The PDK used here is IHP SG13G2 with a modified .lib file: the timing, capacitance and power values were changed, while the .lef, .gds and wire RC files are unchanged. All results below are for the modified .lib, and differ from what the original PDK gives.

`src/rtl/demux1x2_4bit_buf.sv`:
```
// 1-to-2 demultiplexer routing 4-bit words into two independent 2-entry FIFOs.
// Each channel presents its head word with a valid/ready handshake and reports occupancy.
module demux1x2_4bit_buf (
  input  logic       clk,
  input  logic       reset,
  input  logic [3:0] in_data,
  input  logic       in_sel,
  input  logic       in_valid,
  output logic       in_ready,
  output logic [3:0] out0_data,
  output logic       out0_valid,
  input  logic       out0_ready,
  output logic [3:0] out1_data,
  output logic       out1_valid,
  input  logic       out1_ready,
  output logic [1:0] occ0,
  output logic [1:0] occ1
);

  logic [1:0]      ch_ready;
  logic [1:0]      ch_blocked;
  logic [1:0]      ch_valid;
  logic [1:0][3:0] ch_data;
  logic [1:0][1:0] ch_occ;

  assign ch_ready = {out1_ready, out0_ready};

  // A full channel still accepts when it pops in the same cycle.
  assign in_ready = !reset && !ch_blocked[in_sel];

  for (genvar g = 0; g < 2; g++) begin : g_ch
    localparam logic SEL = 1'(g);

    logic [3:0] mem_q [2];
    logic [3:0] mem_d [2];
    logic       wptr_q, wptr_d;
    logic       rptr_q, rptr_d;
    logic [1:0] occ_q, occ_d;
    logic       push, pop;

    assign pop           = (occ_q != '0) && ch_ready[g];
    assign push          = in_valid && in_ready && (in_sel == SEL);
    assign ch_blocked[g] = (occ_q == 2'd2) && !pop;

    always_comb begin
      mem_d  = mem_q;
      wptr_d = wptr_q;
      rptr_d = rptr_q;
      occ_d  = occ_q;
      if (push) begin
        mem_d[wptr_q] = in_data;
        wptr_d        = ~wptr_q;
      end
      if (pop) begin
        rptr_d = ~rptr_q;
      end
      occ_d = occ_q + {1'b0, push} - {1'b0, pop};
    end

    always_ff @(posedge clk) begin
      if (reset) begin
        mem_q  <= '{default: '0};
        wptr_q <= 1'b0;
        rptr_q <= 1'b0;
        occ_q  <= '0;
      end else begin
        mem_q  <= mem_d;
        wptr_q <= wptr_d;
        rptr_q <= rptr_d;
        occ_q  <= occ_d;
      end
    end

    assign ch_valid[g] = (occ_q != '0);
    assign ch_data[g]  = (occ_q != '0) ? mem_q[rptr_q] : '0;
    assign ch_occ[g]   = occ_q;
  end

  assign out0_data  = ch_data[0];
  assign out0_valid = ch_valid[0];
  assign out1_data  = ch_data[1];
  assign out1_valid = ch_valid[1];
  assign occ0       = ch_occ[0];
  assign occ1       = ch_occ[1];

endmodule

```
`config.mk`:
```
export PLATFORM = ihp-sg13g2
export DESIGN_NAME = demux1x2_4bit_buf
export DESIGN_NICKNAME = d
export VERILOG_FILES = /design/src/rtl/demux1x2_4bit_buf.sv
export SDC_FILE = /design/constraint.sdc
export NUM_CORES = 1
export LEC_CHECK = 0
export ABC_AREA = 1
export BUFFER_PORTS_ARGS = -buffer_cell sg13g2_buf_2
export CAP_MARGIN = 10
export CORE_MARGIN = 17
export CORE_UTILIZATION = 41
export DETAILED_ROUTE_END_ITERATION = 12
export LIB_FILES = /design/modified/sg13g2_stdcell_typ_1p20V_25C.lib
export PLACE_DENSITY = 0.66
export SLEW_MARGIN = 0
export SYNTH_ARGS = -nofsm -noshare
export SYNTH_HDL_FRONTEND = slang
export SYNTH_SLANG_ARGS = --single-unit
```
`constraint.sdc`:
```
create_clock -name clk -period 1.8 [get_ports clk]
set_input_delay 0.09 -clock clk [delete_from_list [all_inputs] [get_ports clk]]
set_output_delay 0.09 -clock clk [all_outputs]
set_load 0.02 [all_outputs]
```
`ihp-sg13g2_excerpts/config.mk`:
```
# Excerpt of ihp-sg13g2/config.mk
# The design's config.mk overrides what is set with ?=.
export DONT_USE_CELLS += \
sg13g2_lgcp_1 \
sg13g2_sighold \
sg13g2_slgcp_1 \
sg13g2_dfrbp_2
export IO_PLACER_V ?= Metal2
export IO_PLACER_H ?= Metal3
export CORE_MARGIN ?= 17.5
export PLACE_DENSITY ?= 0.65
export MIN_ROUTING_LAYER    ?= Metal2
export MAX_ROUTING_LAYER    ?= Metal5
```
`ihp-sg13g2_excerpts/tech.lef`:
```
# Excerpt of ihp-sg13g2/lef/sg13g2_tech.lef
LAYER Metal1
  TYPE ROUTING ;
  DIRECTION HORIZONTAL ;
  PITCH 0.42 ;
  WIDTH 0.16 ;
END Metal1
LAYER Metal2
  TYPE ROUTING ;
  DIRECTION VERTICAL ;
  PITCH 0.48 ;
  WIDTH 0.20 ;
END Metal2
LAYER Metal3
  TYPE ROUTING ;
  DIRECTION HORIZONTAL ;
  PITCH 0.42 ;
  WIDTH 0.20 ;
END Metal3
LAYER Metal4
  TYPE ROUTING ;
  DIRECTION VERTICAL ;
  PITCH 0.48 ;
  WIDTH 0.20 ;
END Metal4
LAYER Metal5
  TYPE ROUTING ;
  DIRECTION HORIZONTAL ;
  PITCH 0.42 ;
  WIDTH 0.20 ;
END Metal5
# Excerpt of ihp-sg13g2/lef/sg13g2_stdcell.lef
SITE CoreSite
  CLASS CORE ;
  SIZE 0.48 BY 3.78 ;
END CoreSite
```
`ihp-sg13g2_excerpts/setRC.tcl`:
```
# Excerpt of ihp-sg13g2/setRC.tcl
# kohm/um and pF/um, for estimates until the routed wires are extracted.
set_layer_rc -layer Metal2 -resistance 2.53519E-03 -capacitance 1.69121E-04
set_layer_rc -layer Metal3 -resistance 1.54329E-03 -capacitance 1.82832E-04
set_layer_rc -layer Metal4 -resistance 6.31424E-04 -capacitance 1.66454E-04
set_layer_rc -layer Metal5 -resistance 6.84051E-04 -capacitance 8.57431E-05
set_wire_rc -signal -resistance 2.07259E-03 -capacitance 1.73072E-04
set_wire_rc -clock -resistance 2.48603E-03 -capacitance 1.44812E-04
```
`ihp-sg13g2_excerpts/modified/cells.lib`:
```
/* modified .lib (not the original values) */
/* Excerpt of the modified library that the flow read. Cells: for some kinds of gate, the type with
   the most total area after synthesis of the first run. It also covers part of the worst setup path
   after synthesis of the first run. Delay tables are given for some arcs of that path, cut to the
   rows and columns near its slews and loads. Further tables are examples, with their first few
   index points only. Other cells, attributes and tables are omitted. */
/* /design/modified/sg13g2_stdcell_typ_1p20V_25C.lib (modified) */
library (sg13g2_stdcell_typ_1p20V_25C) {
  delay_model : table_lookup;
  capacitive_load_unit (1,pf);
  leakage_power_unit : "1pW";
  time_unit : "1ns";
  voltage_unit : "1V";
  input_threshold_pct_fall : 50;
  input_threshold_pct_rise : 50;
  nom_voltage : 1.2;
  output_threshold_pct_fall : 50;
  output_threshold_pct_rise : 50;
  slew_lower_threshold_pct_fall : 20;
  slew_lower_threshold_pct_rise : 20;
  slew_upper_threshold_pct_fall : 80;
  slew_upper_threshold_pct_rise : 80;
  power_lut_template (POWER_7x7ds1) {
    variable_1 : input_transition_time;
    variable_2 : total_output_net_capacitance;
  }
  lu_table_template (TIMING_DELAY_7x7ds1) {
    variable_1 : input_net_transition;
    variable_2 : total_output_net_capacitance;
  }
  power_lut_template (passive_POWER_7x1ds1) {
    variable_1 : input_transition_time;
  }
  cell (sg13g2_a21o_1) {
    area : 12.7008;
    cell_leakage_power : 156.713;
    pin (X) {
      direction : "output";
      function : "((A1*A2)+B1)";
      timing () {
        related_pin : "A1";
        timing_sense : positive_unate;
        timing_type : combinational;
        cell_rise (TIMING_DELAY_7x7ds1) {
          index_1 ("0.0186, 0.0966");
          index_2 ("0.001, 0.0234");
          values ( \
            "0.0953071, 0.178723", \
            "0.137639, 0.221202" \
          );
        }
      }
    }
    pin (A1) {
      direction : "input";
      capacitance : 0.00266323;
    }
    pin (A2) {
      direction : "input";
      capacitance : 0.00275119;
    }
    pin (B1) {
      direction : "input";
      capacitance : 0.002579;
    }
  }
  cell (sg13g2_buf_2) {
    area : 9.072;
    cell_leakage_power : 201.515;
    pin (X) {
      direction : "output";
      function : "A";
      timing () {
        related_pin : "A";
        timing_sense : positive_unate;
        timing_type : combinational;
        cell_rise (TIMING_DELAY_7x7ds1) {
          index_1 ("0.0186, 0.0966");
          index_2 ("0.001, 0.0468");
          values ( \
            "0.068964, 0.155228", \
            "0.115015, 0.202609" \
          );
        }
      }
    }
    pin (A) {
      direction : "input";
      capacitance : 0.0028288;
    }
  }
  cell (sg13g2_dfrbpq_1) {
    area : 48.9888;
    cell_leakage_power : 796.405;
    pin (Q) {
      direction : "output";
      function : "IQ";
      timing () {
        related_pin : "CLK";
        timing_sense : non_unate;
        timing_type : rising_edge;
        cell_rise (TIMING_DELAY_7x7ds1) {
          index_1 ("0.0186, 0.0966");
          index_2 ("0.001, 0.0234, 0.039, 0.0648");
          values ( \
            "0.24072, 0.341196, 0.407903, 0.518583", \
            "0.29858, 0.399941, 0.466826, 0.576955" \
          );
        }
      }
    }
    pin (CLK) {
      direction : "input";
      capacitance : 0.00218805;
      internal_power () {
        rise_power (passive_POWER_7x1ds1) {
          index_1 ("0.0186, 0.0966, 0.174");
          values ( \
            "0.0106049, 0.0102341, 0.0102594" \
          );
        }
      }
    }
    pin (D) {
      direction : "input";
      capacitance : 0.0011215;
    }
    pin (RESET_B) {
      direction : "input";
      capacitance : 0.00401846;
    }
    ff (IQ,IQN) {
      clear : "RESET_B'";
      clocked_on : "CLK";
      next_state : "D";
    }
  }
  cell (sg13g2_inv_1) {
    area : 5.4432;
    cell_leakage_power : 108.366;
    pin (Y) {
      direction : "output";
      function : "!(A)";
      internal_power () {
        related_pin : "A";
        rise_power (POWER_7x7ds1) {
          index_1 ("0.0186, 0.0966, 0.174");
          index_2 ("0.001, 0.0234");
          values ( \
            "0.00124506, 0.00160107", \
            "0.00124469, 0.0014029", \
            "0.00139515, 0.00135722" \
          );
        }
      }
    }
    pin (A) {
      direction : "input";
      capacitance : 0.00266673;
    }
  }
  cell (sg13g2_inv_4) {
    area : 10.8864;
    pin (Y) {
      direction : "output";
      function : "!(A)";
      timing () {
        related_pin : "A";
        timing_sense : negative_unate;
        timing_type : combinational;
        cell_fall (TIMING_DELAY_7x7ds1) {
          index_1 ("0.174, 0.3294, 0.6408");
          index_2 ("0.001, 0.0936");
          values ( \
            "0.0411319, 0.156176", \
            "0.0513504, 0.208529", \
            "0.0651898, 0.285684" \
          );
        }
      }
    }
    pin (A) {
      direction : "input";
      capacitance : 0.0104356;
    }
  }
  cell (sg13g2_nand2_1) {
    area : 7.2576;
    cell_leakage_power : 73.9335;
    pin (Y) {
      direction : "output";
      function : "!(A*B)";
      internal_power () {
        related_pin : "B";
        rise_power (POWER_7x7ds1) {
          index_1 ("0.0186, 0.0966, 0.174");
          index_2 ("0.001, 0.0234, 0.039");
          values ( \
            "0.00130434, 0.001403, 0.00138649", \
            "0.00120234, 0.00131197, 0.00131545", \
            "0.00128013, 0.00127074, 0.00129555" \
          );
        }
      }
    }
    pin (A) {
      direction : "input";
      capacitance : 0.0024819;
    }
    pin (B) {
      direction : "input";
      capacitance : 0.00256118;
    }
  }
  cell (sg13g2_nand2_2) {
    area : 10.8864;
    pin (Y) {
      direction : "output";
      function : "!(A*B)";
      timing () {
        related_pin : "A";
        timing_sense : negative_unate;
        timing_type : combinational;
        cell_rise (TIMING_DELAY_7x7ds1) {
          index_1 ("0.0186, 0.0966");
          index_2 ("0.001, 0.0468");
          values ( \
            "0.0212626, 0.0901608", \
            "0.0405308, 0.134526" \
          );
        }
        cell_fall (TIMING_DELAY_7x7ds1) {
          index_1 ("0.0186, 0.0966");
          index_2 ("0.001, 0.0468");
          values ( \
            "0.0288694, 0.133626", \
            "0.0506108, 0.17668" \
          );
        }
      }
    }
    pin (A) {
      direction : "input";
      capacitance : 0.00480879;
    }
    pin (B) {
      direction : "input";
      capacitance : 0.00491329;
    }
  }
  cell (sg13g2_nand3_1) {
    area : 9.072;
    pin (Y) {
      direction : "output";
      function : "!(A*B*C)";
      timing () {
        related_pin : "A";
        timing_sense : negative_unate;
        timing_type : combinational;
        cell_rise (TIMING_DELAY_7x7ds1) {
          index_1 ("0.0186, 0.0966, 0.174");
          index_2 ("0.001, 0.0234");
          values ( \
            "0.0266433, 0.0929627", \
            "0.051266, 0.137663", \
            "0.0634842, 0.173184" \
          );
        }
      }
    }
    pin (A) {
      direction : "input";
      capacitance : 0.0024766;
    }
    pin (B) {
      direction : "input";
      capacitance : 0.00258816;
    }
    pin (C) {
      direction : "input";
      capacitance : 0.00256209;
    }
  }
  cell (sg13g2_o21ai_1) {
    area : 9.072;
    cell_leakage_power : 158.3;
    pin (Y) {
      direction : "output";
      function : "!((A1+A2)*B1)";
      timing () {
        related_pin : "A1";
        timing_sense : negative_unate;
        timing_type : combinational;
        cell_rise (TIMING_DELAY_7x7ds1) {
          index_1 ("0.0186, 0.0966");
          index_2 ("0.001, 0.0234");
          values ( \
            "0.106946, 0.357803", \
            "0.152557, 0.409651" \
          );
        }
      }
    }
    pin (A1) {
      direction : "input";
      capacitance : 0.00296696;
    }
    pin (A2) {
      direction : "input";
      capacitance : 0.00293973;
    }
    pin (B1) {
      direction : "input";
      capacitance : 0.00282447;
    }
  }
  cell (sg13g2_tiehi) {
    area : 7.2576;
    cell_leakage_power : 49.9368;
    pin (L_HI) {
      direction : "output";
      function : "1";
    }
  }
}
```
# results with the modified .lib
=== After elaboration in Yosys (flattened, before gate mapping) ===
Index checks and enable logic that the tools add are counted.

* $add $sub $neg: 4
* $mul: 0
* Divide/modulo/power cells: 0
* $lt $le $gt $ge: 7
* Eq/ne operators: 2
* Shift-type cells: 0
* Muxes and demuxes: 16
* Bitwise logic cells: 9
* Reductions and logical operators: 16

{| class="wikitable"
|+ Operators with widths
! kind !! number
|-
| 4-bit 2-to-1 mux || 10
|-
| 8-bit bitwise mux || 2
|-
| 1-bit logical AND || 10
|-
| 4-bit demux with 1-bit select || 2
|-
| 2-bit greater-or-equal comparator (second input constant) || 4
|-
| 1-bit NOT with 2-bit output || 4
|-
| 1-bit NOT || 5
|-
| 2-bit by 1-bit adder with 2-bit output || 2
|-
| 2-bit equality test (second input constant) || 2
|-
| 1-bit zero test || 4
|-
| 2-bit by 1-bit < comparator with 1-bit output (second input constant) || 2
|-
| 2-bit nonzero test || 2
|-
| 2-bit by 1-bit subtractor with 2-bit output || 2
|-
| 1-bit by 2-bit < comparator with 1-bit output (second input constant) || 1
|-
| 1-bit 2-to-1 mux || 2
|}

* Flip-flop bits (word level): 24
* Bits in latches: 0
* Bits in writable memories: 0
* Memory bits (read-only): 0
* Bits of input ports: 10
* Output and inout port bits: 15
* Memories kept: 0

=== Logic depth before layout (Yosys ltp) ===
Gate-level depths: netlist of the first run.

* Depth after elaboration: 12
* Depth in mapped cells: 14
* Mapped depth without buffers: 14

=== Worst setup path after synthesis of the first run ===
No wires, ideal clock.

* Path type: register to register
* Start point: reg g_ch[0].occ_q[0], in the netlist occ0[0]
* End point: reg g_ch[0].mem_q[0] (netlist bit)
* Library setup time: 0.178 ns
* Arrival time: 1.158 ns
* Setup slack: 0.464 ns
* Stages on the path, launching flop included: 13
* Path buffers: 0
* Period minus slack after synthesis: 1.336 ns
* Cell sequence: dfrbpq_1 -> inv_4 -> nand2_2 -> nand2b_2 -> nand3_1 -> inv_2 -> nand2_2 -> inv_2 -> nand3_1 -> inv_2 -> nand2_1 -> nand3_1 -> inv_1

* Cells in the longest elaborated chain, start to end: 10

{| class="wikitable"
|+ RTL lines
! item !! line !! RTL
|-
| start, declared || 38 || <nowiki>logic [1:0] occ_q, occ_d;</nowiki>
|-
| start signal, assigned || 65 || <nowiki>occ_q <= '0;</nowiki>
|-
| start signal, assigned || 70 || <nowiki>occ_q <= occ_d;</nowiki>
|-
| 2-bit nonzero test || 41 || <nowiki>assign pop = (occ_q != '0) && ch_ready[g];</nowiki>
|-
| 1-bit logical AND || 41 ||
|-
| 1-bit zero test || 43 || <nowiki>assign ch_blocked[g] = (occ_q == 2'd2) && !pop;</nowiki>
|-
| 1-bit logical AND (*) || 43 ||
|-
| 1-bit 2-to-1 mux (not written as such) (*) (2 in a row) || 29 || <nowiki>assign in_ready = !reset && !ch_blocked[in_sel];</nowiki>
|-
| 1-bit zero test (*) || 29 ||
|-
| 1-bit logical AND (*) || 29 ||
|-
| net in_ready || 9 || <nowiki>output logic in_ready,</nowiki>
|-
| 1-bit logical AND (*) (2 in a row) || 42 || <nowiki>assign push = in_valid && in_ready && (in_sel == SEL);</nowiki>
|-
| end signal, assigned || 67 || <nowiki>mem_q <= mem_d;</nowiki>
|-
| end, declared || 34 || <nowiki>logic [3:0] mem_q [2];</nowiki>
|}

Mark *: on every way through the listed nets, which the timed path passes. The rest lies on a longest branch. The select of a mux whose other input is x is not followed.
A chain may end at the register's enable or synchronous reset.

=== Worst setup path in the final report of the first run ===
* Start point: reg g_ch[1].occ_q[0], in the netlist occ1[0]
* End point: reg g_ch[0].occ_q[1], in the netlist occ0[1]

* Cells in the longest elaborated chain, start to end: 12

{| class="wikitable"
|+ RTL lines
! item !! line !! RTL
|-
| start, declared || 38 ||
|-
| start signal, assigned || 65 ||
|-
| start signal, assigned || 70 ||
|-
| 2-bit nonzero test || 41 ||
|-
| 1-bit logical AND || 41 ||
|-
| 1-bit zero test || 43 ||
|-
| 1-bit logical AND (*) || 43 ||
|-
| 1-bit 2-to-1 mux (not written as such) (*) (2 in a row) || 29 ||
|-
| 1-bit zero test (*) || 29 ||
|-
| 1-bit logical AND (*) || 29 ||
|-
| 1-bit logical AND (*) (2 in a row) || 42 ||
|-
| 2-bit by 1-bit adder with 2-bit output (*) || 57 || <nowiki>occ_d = occ_q + {1'b0, push} - {1'b0, pop};</nowiki>
|-
| 2-bit by 1-bit subtractor with 2-bit output (*) || 57 ||
|}

Mark *: on every way between the ends. The rest lies on a longest branch, timed or not. The select of a mux whose other input is x is not followed.

=== The excerpt's cells in the synthesized netlist of the first run ===
{| class="wikitable"
|+ Instances and area
! library cell !! number !! area of all instances (sq um)
|-
| dfrbpq_1 || 24 || 1175.7
|-
| nand2_1 || 69 || 500.8
|-
| nand3_1 || 41 || 372.0
|-
| inv_1 || 66 || 359.3
|-
| nand2_2 || 9 || 98.0
|-
| inv_4 || 3 || 32.7
|-
| a21o_1 || 2 || 25.4
|-
| buf_2 || 2 || 18.1
|-
| o21ai_1 || 2 || 18.1
|-
| tiehi || 1 || 7.3
|-
| other types (3) || 14 || 130.6
|-
| total || 233 || 2737.9
|}

=== Slew, load and delay along the worst setup path after synthesis of the first run ===
No wires, ideal clock.

* Path type: register to register
* Launch clock arrival: 0.0000 ns

{| class="wikitable"
|+ Arc by arc
! library cell !! timing arc !! transitions !! slew at the input (ns) !! fanout !! output load (pF) !! cell delay (ns) !! arrival at the output (ns)
|-
| dfrbpq_1 || CLK -> Q || rise -> rise || 0.0000 || 3 || 0.0357 || 0.3799 || 0.3799
|-
| inv_4 || A -> Y || rise -> fall || 0.2349 || 3 || 0.0119 || 0.0606 || 0.4406
|-
| nand2_2 || A -> Y || fall -> rise || 0.0468 || 1 || 0.0019 || 0.0298 || 0.4704
|-
| nand2b_2 || A_N -> Y || rise -> rise || 0.0450 || 3 || 0.0079 || 0.0952 || 0.5656
|-
| nand3_1 || A -> Y || rise -> fall || 0.0362 || 1 || 0.0052 || 0.0786 || 0.6442
|-
| inv_2 || A -> Y || fall -> rise || 0.0725 || 4 || 0.0299 || 0.0848 || 0.7290
|-
| nand2_2 || A -> Y || rise -> fall || 0.0769 || 1 || 0.0052 || 0.0562 || 0.7851
|-
| inv_2 || A -> Y || fall -> rise || 0.0403 || 4 || 0.0100 || 0.0380 || 0.8231
|-
| nand3_1 || A -> Y || rise -> fall || 0.0326 || 6 || 0.0174 || 0.1559 || 0.9789
|-
| inv_2 || A -> Y || fall -> rise || 0.1718 || 4 || 0.0101 || 0.0664 || 1.0454
|-
| nand2_1 || A -> Y || rise -> fall || 0.0548 || 1 || 0.0024 || 0.0492 || 1.0946
|-
| nand3_1 || A -> Y || fall -> rise || 0.0350 || 1 || 0.0027 || 0.0372 || 1.1318
|-
| inv_1 || A -> Y || rise -> fall || 0.0383 || 1 || 0.0011 || 0.0260 || 1.1578
|}

* Arrival time: 1.1578 ns
* Required time: 1.6215 ns
* Setup slack: 0.4637 ns

# results with the modified .lib
==> out/metrics.csv, run 1 <==
stage,metric,value,unit
detailed_routing,detailed router's first-iteration violation count,92,
clock_network,post-CTS setup buffer count,0,
die,Tap Cells,0,
grt,first-pass GRT wire length,7.70,mm
timing,count of final setup violators,0,
timing,actual slew at the worst max-slew pin,246,ps
timing,Final Cycle Share,77.3,%
die,Cell Rows,21,
timing,Max Clk Rate,719,MHz
detailed_routing,WL final,4.54,mm
outcome,status,"finished, final reports clean",
run,maxcap violations,0,
detailed_routing,1st-pass router iterations,4,
placement,gpl congestion,0.471,
critical_path,CP required,1870,ps
grt,largest net degree at the start of global routing,9,
layout,Layout area overhead,17.1,%
critical_path,CP Max Fanout,4,
timing,"Slew Viols, Final",0,
clock_network,CTS H-tree lvls,2,
detailed_routing,DR vias,1337,
layout,Nets,299,
detailed_routing,drc violations,0,
die,Die ar.,13400,um2
clock_network,TritonCTS clock tree,done,
layout,diode count,0,
hold_path,worst hold endpoint,g_ch[1].mem_q[5],
clock_network,Max Root-Sink Buffers,2,
power_and_ir_drop,VDD IR-drop max,2410,uV
hold_path,hold path cells,5,
die,core area,6440,um2
detailed_routing,Final ANT Viol Nets,0,
logic_synthesis,Cells after Synth,233,
grt,antenna violations before repair,0,
logic_synthesis,Netlist cell types,13,
die,Die W,116,um
logic_synthesis,"Cell Area, Synth",2740,um2
critical_path,startpoint types,flop,
logic_synthesis,register area share after synthesis,42.9,%
timing,Final Skew,4.09,ps
layout,"Design Area, Final",3210,um2
clock_network,CTS sink cnt,24,
layout,Filler cells,429,
critical_path,reg2reg end,occ0[1],
grt,Tot GR Track Use,4.98,%
grt,grt total ovfl,0,
power_and_ir_drop,Power Dens Cells,349,nW/um2
logic_synthesis,Yosys reg bits,24,
detailed_routing,Via-to-Cell Ratio,4.66,
critical_path,Worst Setup Path Type,flop to flop,
clock_network,"Clk Latency, worst-skew pair",240,ps
clock_network,Clock Root Buffer,buf_4,
die,I/O pin total,25,
layout,share of cells above drive strength 1,17.8,%
critical_path,r2r worst-path depth,14,
logic_synthesis,YS warnings,1,
placement,IO Port Bufs,24,
hold_path,Hold Path Class,input port to flop,
critical_path,crit path DAT,1460,ps
grt,number of global-route vias before repair,1404,
clock_network,post-CTS sizing,0,
detailed_routing,WL/cell,15.8,um
timing,minimum clock period,1390,ps
timing,Max-slew headroom,90.2,%
critical_path,RR Startpoint,occ1[0],
clock_network,hold buffers post-CTS,0,
clock_network,CTS Buf Count,5,
layout,multi-input logic area,1090,um2
die,Die Y-Extent,116,um
critical_path,Critical Path Sink Type,flop,
clock_network,clk slew on worst S/H paths,50,ps
power_and_ir_drop,Static Leak,192,nW
timing,max-fanout violation count,0,
die,Initial Util,42.5,%
critical_path,R2R setup slack,410,ps
timing,final hold vios,0,
placement,dpl cell area,3130,um2
timing,RSZ-0062 raised after global routing,no,
layout,register area,1180,um2
placement,DP HPWL,3.70,mm
timing,Setup TNS,0,ps
hold_path,min-delay src,in_data[1],
logic_synthesis,Syn Area/Cell,11.8,um2
per-stage QoR:
stage          setup slack [ps]  total power [mW]  hold slack, ps  util (%)  cells
2_1_floorplan               464             0.900             249         -    256
3_3_place_gp                456             0.965             439      48.7    282
3_5_place_dp                411             0.967             439      48.7    282
4_1_cts                     377              1.13             175      49.8    287
5_1_grt                     227              1.18             183      49.8    287
6_report                    409              1.12             182      49.8    287
cells in the final DEF (no fill, tap or decap):
| cell type | n |
|---|---|
| a21o_1 | 2 |
| buf_1 | 4 |
| buf_2 | 24 |
| buf_4 | 5 |
| dfrbpq_1 | 24 |
| inv_1 | 66 |
| inv_2 | 8 |
| inv_4 | 3 |
| nand2_1 | 69 |
| nand2_2 | 9 |
| nand2b_2 | 2 |
| nand3_1 | 41 |
| nand4_1 | 4 |
| o21ai_1 | 2 |
| tiehi | 24 |
cell usage after synthesis, drive strengths merged:
master / count / area share [%]
dfrbpq: 24 / 43
a21o: 2 / 0.93
nand4: 4 / 1.6
nand3: 41 / 14
buf: 2 / 0.66
nand2b: 2 / 1.1
nand2: 78 / 22
tiehi: 1 / 0.27
o21ai: 2 / 0.66
inv: 77 / 16
state kept, by name, summed over array words and instances, names as in the netlist:
signal / count
g_ch.mem_q: 16
g_ch.rptr_q: 2
occ1: 2
g_ch.wptr_q: 2
occ0: 2
cells by family after synthesis:
group / count (synthesis) / synth area share (%)
compound gates: 4 / 1.59
buf+inv: 79 / 17.1
simple gates: 125 / 38.1
flops: 24 / 42.9
other cells: 1 / 0.265
how the worst max path moves through the flow:
stage	slack (ps)	from	to
finish	410	occ1[0]	occ0[1]
global route	230	occ1[0]	occ0[1]
CTS	380	occ1[0]	occ0[1]
detailed placement	410	occ1[0]	occ0[1]
global placement	460	occ1[0]	occ0[1]
floorplan	460	occ0[0]	g_ch[0].mem_q[0]
power by group:
part | internal (mW) | switching [mW]
Clock | 0.0632 | 0.0987
Combinational | 0.0600 | 0.143
Sequential | 0.735 | 0.0175
worst max-delay path, cell delays in order (launching register included):
cell	delay [ps]
dfrbpq_1	350
inv_4	50
nand2_2	30
inv_1	30
nand2_1	40
nand2_1	50
inv_1	40
nand4_1	220
nand2_2	100
nand2_1	80
nand2_2	50
inv_1	40
nand2_1	40
nand3_1	70
inv_1	40
cell type report:
class | instances | share of cell area, %
clock buffer | 5 | 2.26
inverter | 77 | 14.0
multi-input combinational | 129 | 33.9
sequential | 24 | 36.7
tie | 24 | 5.43
timing repair buffer | 28 | 7.70
routing by layer:
metal / vias to the layer above / wire length, um / track usage, %
Metal5: - / 0 / 0
Metal4: 0 / 28 / 0
Metal2: 539 / 2540 / 12.9
Metal3: 7 / 1980 / 7.70
Metal1: 791 / - / -
No activity file was read; power rests on OpenSTA's default activity.
==> run 2: changes to the inputs <==
==> constraint.sdc (replaced) <==
create_clock -name clk -period 1.4 [get_ports clk]
set_input_delay 0.07 -clock clk [delete_from_list [all_inputs] [get_ports clk]]
set_output_delay 0.07 -clock clk [all_outputs]
set_load 0.02 [all_outputs]
# results with the modified .lib
==> run 2 against run 1 <==
Compared with the run above:
- power rose by 30%
- combinational power rose by 34%
- final cell count rose by 3.1%
- sequential cell count did not move
- die area did not move
- sequential power rose by 29%
- global-route usage barely moved
- worst hold slack got worse by 88 ps
- clock power rose by 31%
- sequential share of layout area fell by 1.1 points
- largest cell class unchanged
- largest power group unchanged
- highest routed layer unchanged
==> out/metrics.csv, run 2 (synthesis gave the netlist of run 1 again) <==
stage,metric,value,unit,change
die,core area,6440,um2,unchanged
hold_path,Hold Path Class,input port to flop,,
die,I/O pin total,25,,unchanged
power_and_ir_drop,Power Dens Cells,437,nW/um2,+25%
grt,antenna violations before repair,0,,unchanged
critical_path,crit-path cells,"inv_4, nand2_2, nand2b_2, nand3_1, inv_2, nand2_2, inv_2, nand3_1, buf_4, inv_2, nand2_1, nand3_1, inv_1",,
detailed_routing,Final ANT Viol Nets,0,,unchanged
timing,actual slew at the worst max-slew pin,217,ps,-29.4 ps
timing,Final Skew,2.46,ps,-1.62 ps
grt,number of global-route vias before repair,1401,,-0.21%
critical_path,CP bufs+invs,6,,+1
clock_network,Clock Root Buffer,buf_4,,
clock_network,hold buffers post-CTS,0,,unchanged
detailed_routing,drc violations,0,,unchanged
timing,final hold vios,0,,unchanged
die,Tap Cells,0,,unchanged
die,Die Y-Extent,116,um,unchanged
timing,max-fanout violation count,0,,unchanged
die,Cell Rows,21,,unchanged
placement,DP HPWL,3.66,mm,-0.93%
clock_network,"Clk Latency, worst-skew pair",240,ps,about the same
clock_network,Max Root-Sink Buffers,2,,unchanged
clock_network,TritonCTS clock tree,done,,
layout,multi-input logic area,1100,um2,+1.7%
die,Die W,116,um,unchanged
layout,Nets,308,,+3.0%
timing,minimum clock period,1290,ps,-98.2 ps
power_and_ir_drop,VDD IR-drop max,3520,uV,+46%
critical_path,CP max-delay cell,dfrbpq_2,,
timing,count of final setup violators,0,,unchanged
layout,"Most flops, register",g_ch.mem_q,,
timing,"Slew Viols, Final",0,,unchanged
critical_path,Critical Path Sink Type,flop,,
critical_path,CP required,1480,ps,-390 ps
critical_path,critical path's largest stage delay,320,ps,-30 ps
critical_path,Worst Setup Path Type,flop to flop,,
layout,Layout area overhead,21.5,%,
grt,largest net degree at the start of global routing,9,,unchanged
power_and_ir_drop,Power Total,1.45,mW,+30%
outcome,status,"finished, final reports clean",,
layout,Filler cells,421,,-1.9%
critical_path,CP Max Fanout,6,,+2
timing,Final Cycle Share,92.3,%,+15 points
grt,Tot GR Track Use,4.94,%,-0.038 points
timing,final hold slack,93.7,ps,-87.9 ps
detailed_routing,Via-to-Cell Ratio,4.65,,-0.14%
critical_path,crit path DAT,1370,ps,-90 ps
clock_network,CTS H-tree lvls,2,,unchanged
clock_network,CTS sink cnt,24,,unchanged
grt,grt total ovfl,0,,unchanged
layout,Util after Layout,51.6,%,+1.9 points
layout,"most common cell after layout, fill and taps aside",inv_1,,
run,maxcap violations,0,,unchanged
power_and_ir_drop,Static Leak,189,nW,-1.3%
layout,diode count,0,,unchanged
clock_network,clk slew on worst S/H paths,50,ps,about the same
die,Die ar.,13400,um2,unchanged
detailed_routing,WL final,4.59,mm,+1.1%
layout,share of cells above drive strength 1,21.6,%,+3.9 points
critical_path,Top delay family on crit path,simple AND/OR/NAND/NOR gates,,
detailed_routing,DR vias,1377,,+3.0%
placement,gpl congestion,0.469,,-0.40%
die,Initial Util,42.5,%,unchanged
timing,Max-slew headroom,91.4,%,+1.2 points
grt,first-pass GRT wire length,7.61,mm,-1.1%
clock_network,CTS Buf Count,5,,unchanged
layout,max reg flops,16,,unchanged
placement,IO Port Bufs,24,,unchanged
detailed_routing,detailed router's first-iteration violation count,60,,-35%
detailed_routing,WL/cell,15.5,um,-2.0%
detailed_routing,1st-pass router iterations,4,,unchanged
critical_path,startpoint types,flop,,
timing,Max Clk Rate,774,MHz,+7.6%
layout,register area,1180,um2,+0.62%
layout,"commonest cells after routing, fill and taps aside","inv_1, nand2_1, nand3_1",,
-- run 2: cell count changes in the layout (fill, tap and decap cells not counted) --
| cell | delta |
|---|---|
| buf_1 | +5 |
| nand2_2 | +5 |
| dfrbpq_2 | +4 |
| nand2_1 | -5 |
| buf_4 | +4 |
| dfrbpq_1 | -4 |
-- run 2: path summary, 6_finish.rpt --
path / startpoint / end / slack [ps] / cells past startpoint
worst min register to register: g_ch[0].mem_q[1] / g_ch[0].mem_q[1] / 480 / 4
worst max register to register: occ0[0] / g_ch[1].mem_q[1] / 110 / 13
worst min-delay path: reset / g_ch[1].mem_q[5] / 90 / 4
worst max-delay path: occ0[0] / g_ch[1].mem_q[1] / 110 / 13
-- run 2: metrics by stage --
stage / instances / setup WS [ps] / cell area [um2] / setup TNS [ps]
final: 296 / 107 / 3330 / 0
after global routing: 296 / -30.7 / 3330 / -110
after CTS: 288 / 26.7 / 3210 / 0
after detailed placement: 283 / 46.0 / 3140 / 0
after global placement: 283 / 59.3 / 3140 / 0
after floorplan: 256 / 63.7 / 2900 / 0
-- run 2: what timing repair did --
action                                  4_1_cts  5_1_grt
endpoints found under the setup margin        0       21
resized for setup                             0        9
setup buffers                                 0        8
-- run 2: final cells by class --
| class | instances | share of cell area [%] |
|---|---|---|
| Sequential cell | 24 | 35.6 |
| Multi-Input combinational cell | 129 | 33.2 |
| Inverter | 77 | 13.5 |
| Timing Repair Buffer | 37 | 10.3 |
| Clock buffer | 5 | 2.18 |
| Tie cell | 24 | 5.24 |
-- run 2: layer usage --
layer / wire length [um] / share of wire (%) / GRT usage [%] / vias up
Metal1: - / - / - / 805
Metal2: 2620 / 57 / 12.7 / 566
Metal3: 1920 / 42 / 7.73 / 6
Metal4: 51 / 1.1 / 0 / 0
Metal5: 0 / 0 / 0 / -
-- run 2: worst reg2reg max path: stages (launching register included) --
cell,delay (ps)
dfrbpq_2,320
inv_4,40
nand2_2,30
nand2b_2,90
nand3_1,80
inv_2,60
nand2_2,50
inv_2,40
nand3_1,90
buf_4,140
inv_2,50
nand2_1,50
nand3_1,50
inv_1,30
-- run 2: where the power goes --
group          total, mW  switching [mW]  internal (mW)
Combinational      0.272           0.189         0.0829
Clock              0.212           0.131         0.0813
Sequential         0.970          0.0220          0.948
Total               1.45           0.342           1.11
==> run 3: changes to the inputs <==
--- a/config.mk
+++ b/config.mk
@@ -8,11 +8,13 @@
 export ABC_AREA = 1
 export BUFFER_PORTS_ARGS = -buffer_cell sg13g2_buf_2
 export CAP_MARGIN = 10
+export CELL_PAD_IN_SITES_DETAIL_PLACEMENT = 1
+export CELL_PAD_IN_SITES_GLOBAL_PLACEMENT = 1
 export CORE_MARGIN = 17
 export CORE_UTILIZATION = 41
 export DETAILED_ROUTE_END_ITERATION = 12
 export LIB_FILES = /design/modified/sg13g2_stdcell_typ_1p20V_25C.lib
-export PLACE_DENSITY = 0.66
+export PLACE_DENSITY = 0.83
 export SLEW_MARGIN = 0
 export SYNTH_ARGS = -nofsm -noshare
 export SYNTH_HDL_FRONTEND = slang
# results with the modified .lib
==> run 3 against run 2 <==
Compared with the run above:
- via count up 5.4%
- sequential share of layout area down 0.54 points
- clock-buffer cell count unchanged
- critical path type unchanged
- clock power about the same
- sequential cell count unchanged
- design area up 1.5%
- core utilization up 0.79 points
- register-to-register slack worse by 70 ps
==> out/metrics.csv, run 3 (synthesis gave the netlist of run 1 again) <==
stage,metric,value,unit,change
timing,minimum clock period,1360,ps,+69.3 ps
detailed_routing,1st-pass router iterations,4,,unchanged
clock_network,"Clk Latency, worst-skew pair",240,ps,about the same
timing,"Slew Viols, Final",0,,unchanged
critical_path,Worst Setup Path Type,flop to flop,,
timing,Final Cycle Share,97.3,%,+4.9 points
die,Initial Util,42.5,%,unchanged
hold_path,Hold Path Class,input port to flop,,
detailed_routing,drc violations,0,,unchanged
power_and_ir_drop,Static Leak,162,nW,-15%
detailed_routing,WL Metal4,1,um,-98%
power_and_ir_drop,Power Dens Cells,435,nW/um2,-0.43%
grt,antenna violations before repair,0,,unchanged
timing,final hold slack,142,ps,+48.1 ps
clock_network,CTS H-tree lvls,2,,unchanged
die,Die Y-Extent,116,um,unchanged
clock_network,clk slew on worst S/H paths,50,ps,about the same
timing,Max Clk Rate,734,MHz,-5.1%
timing,max-fanout violation count,0,,unchanged
timing,final hold vios,0,,unchanged
timing,Max-slew headroom,91.4,%,about the same
detailed_routing,Final ANT Viol Nets,0,,unchanged
clock_network,CTS sink cnt,24,,unchanged
layout,"Most flops, register",g_ch.mem_q,,
grt,first-pass GRT wire length,8.52,mm,+12%
detailed_routing,Metal3 wire length,2.20,mm,+14%
die,core area,6440,um2,unchanged
placement,dpl cell area,3160,um2,+0.52%
critical_path,crit path DAT,1430,ps,+60 ps
timing,Final Skew,3.44,ps,+0.974 ps
clock_network,TritonCTS clock tree,done,,
placement,gpl congestion,0.484,,+3.2%
critical_path,critical path's largest stage delay,320,ps,about the same
layout,"commonest cells after routing, fill and taps aside","inv_1, nand2_1, nand3_1",,
grt,number of global-route vias before repair,1543,,+10%
die,I/O pin total,25,,unchanged
critical_path,Critical Path Sink Type,flop,,
detailed_routing,WL final,5.19,mm,+13%
run,maxcap violations,0,,unchanged
placement,IO Port Bufs,24,,unchanged
placement,dpl ws,-8.23,ps,-54.2 ps
critical_path,crit-path most repeated cell,nand2_2,,
die,Cell Rows,21,,unchanged
placement,Placed Cells,285,,+0.71%
critical_path,startpoint types,flop,,
die,Die W,116,um,unchanged
clock_network,Max Root-Sink Buffers,2,,unchanged
timing,Setup TNS,0,ps,unchanged
layout,diode count,0,,unchanged
detailed_routing,Metal2 wire length,2.99,mm,+14%
layout,Layout area overhead,23.3,%,
detailed_routing,detailed router's first-iteration violation count,42,,-30%
detailed_routing,Via-to-Cell Ratio,4.82,,+3.6%
critical_path,CP max-delay cell,dfrbpq_2,,
outcome,status,"finished, final reports clean",,
layout,Filler cells,515,,+22%
layout,Layout Cells excl Fill,301,,+1.7%
critical_path,crit-path cells,"nand2_2, inv_1, nand2_2, nand2_2, inv_2, nand4_1, buf_2, nand3_1, nand2_1, nand2_1, nand3_1, inv_1",,
layout,"most common cell after layout, fill and taps aside",inv_1,,
placement,DP HPWL,4.08,mm,+11%
power_and_ir_drop,VDD IR-drop max,6910,uV,+96%
layout,Nets,313,,+1.6%
grt,grt total ovfl,0,,unchanged
timing,final worst slack,38.2,ps,-69.3 ps
layout,Util after Layout,52.4,%,+0.79 points
layout,max reg flops,16,,unchanged
die,Tap Cells,0,,unchanged
timing,actual slew at the worst max-slew pin,215,ps,-1.57 ps
clock_network,CTS Buf Count,5,,unchanged
grt,Tot GR Track Use,5.49,%,+0.55 points
detailed_routing,DR vias,1451,,+5.4%
timing,count of final setup violators,0,,unchanged
timing,RSZ-0062 raised after global routing,yes,,
power_and_ir_drop,Power Total,1.47,mW,+1.1%
detailed_routing,WL/cell,17.2,um,+11%
layout,"Design Area, Final",3380,um2,+1.5%
clock_network,Clock Root Buffer,buf_4,,
grt,largest net degree at the start of global routing,9,,unchanged
critical_path,CP required,1470,ps,about the same
layout,share of cells above drive strength 1,22.3,%,+0.64 points
critical_path,CP Max Fanout,4,,-2
die,Die ar.,13400,um2,unchanged
==> run 3: cell count changes in the layout (fill, tap and decap cells not counted) <==
cell	before	now
nand2_1	64	63
inv_1	66	65
nand2_2	14	15
inv_4	3	5
buf_2	24	25
buf_1	9	13
inv_2	8	7
==> run 3: path summary, 6_finish.rpt <==
check,from,endpoint,slack (ps),cells past startpoint
max,occ1[1],occ0[1],40,12
min,in_data[1],g_ch[0].mem_q[1],140,5
max reg2reg,occ1[1],occ0[1],40,12
min reg2reg,g_ch[1].mem_q[6],g_ch[1].mem_q[6],480,4
==> run 3: power breakdown <==
group	switching [mW]	internal [mW]
registers	0.0221	0.949
clock network	0.130	0.0812
logic	0.201	0.0866
total	0.354	1.12
==> run 3: critical path: cells and delay by family, from the launching register on <==
kind / cells / cell delay, ps
buffers and inverters: 4 / 290
flip-flops: 1 / 320
AND/OR/NAND/NOR: 8 / 560
==> run 3: what timing repair did <==
| item | in CTS | in global routing |
|---|---|---|
| setup endpoints to repair | 1 | 20 |
| setup buffers | 2 | 9 |
| hold buffers | 0 | 0 |
| pin swaps | 0 | 6 |
| endpoints found under the hold margin | 0 | 0 |
| resized for setup | 0 | 15 |
| gates cloned | 0 | 0 |
==> run 3: cell type report <==
type / count / area (um2) / share of cell area (%)
tie: 24 / 174 / 5.16
sequential: 24 / 1180 / 35.0
timing repair buffer: 42 / 379 / 11.2
clock buffer: 5 / 72.6 / 2.15
multi-input combinational: 129 / 1110 / 32.8
inverter: 77 / 459 / 13.6
==> run 3: layer usage <==
layer	track usage [%]	share of wire [%]	vias to the layer above
Metal5	0	0	-
Metal2	13.7	58	632
Metal4	0	0.019	0
Metal3	8.90	42	2
Metal1	-	-	817
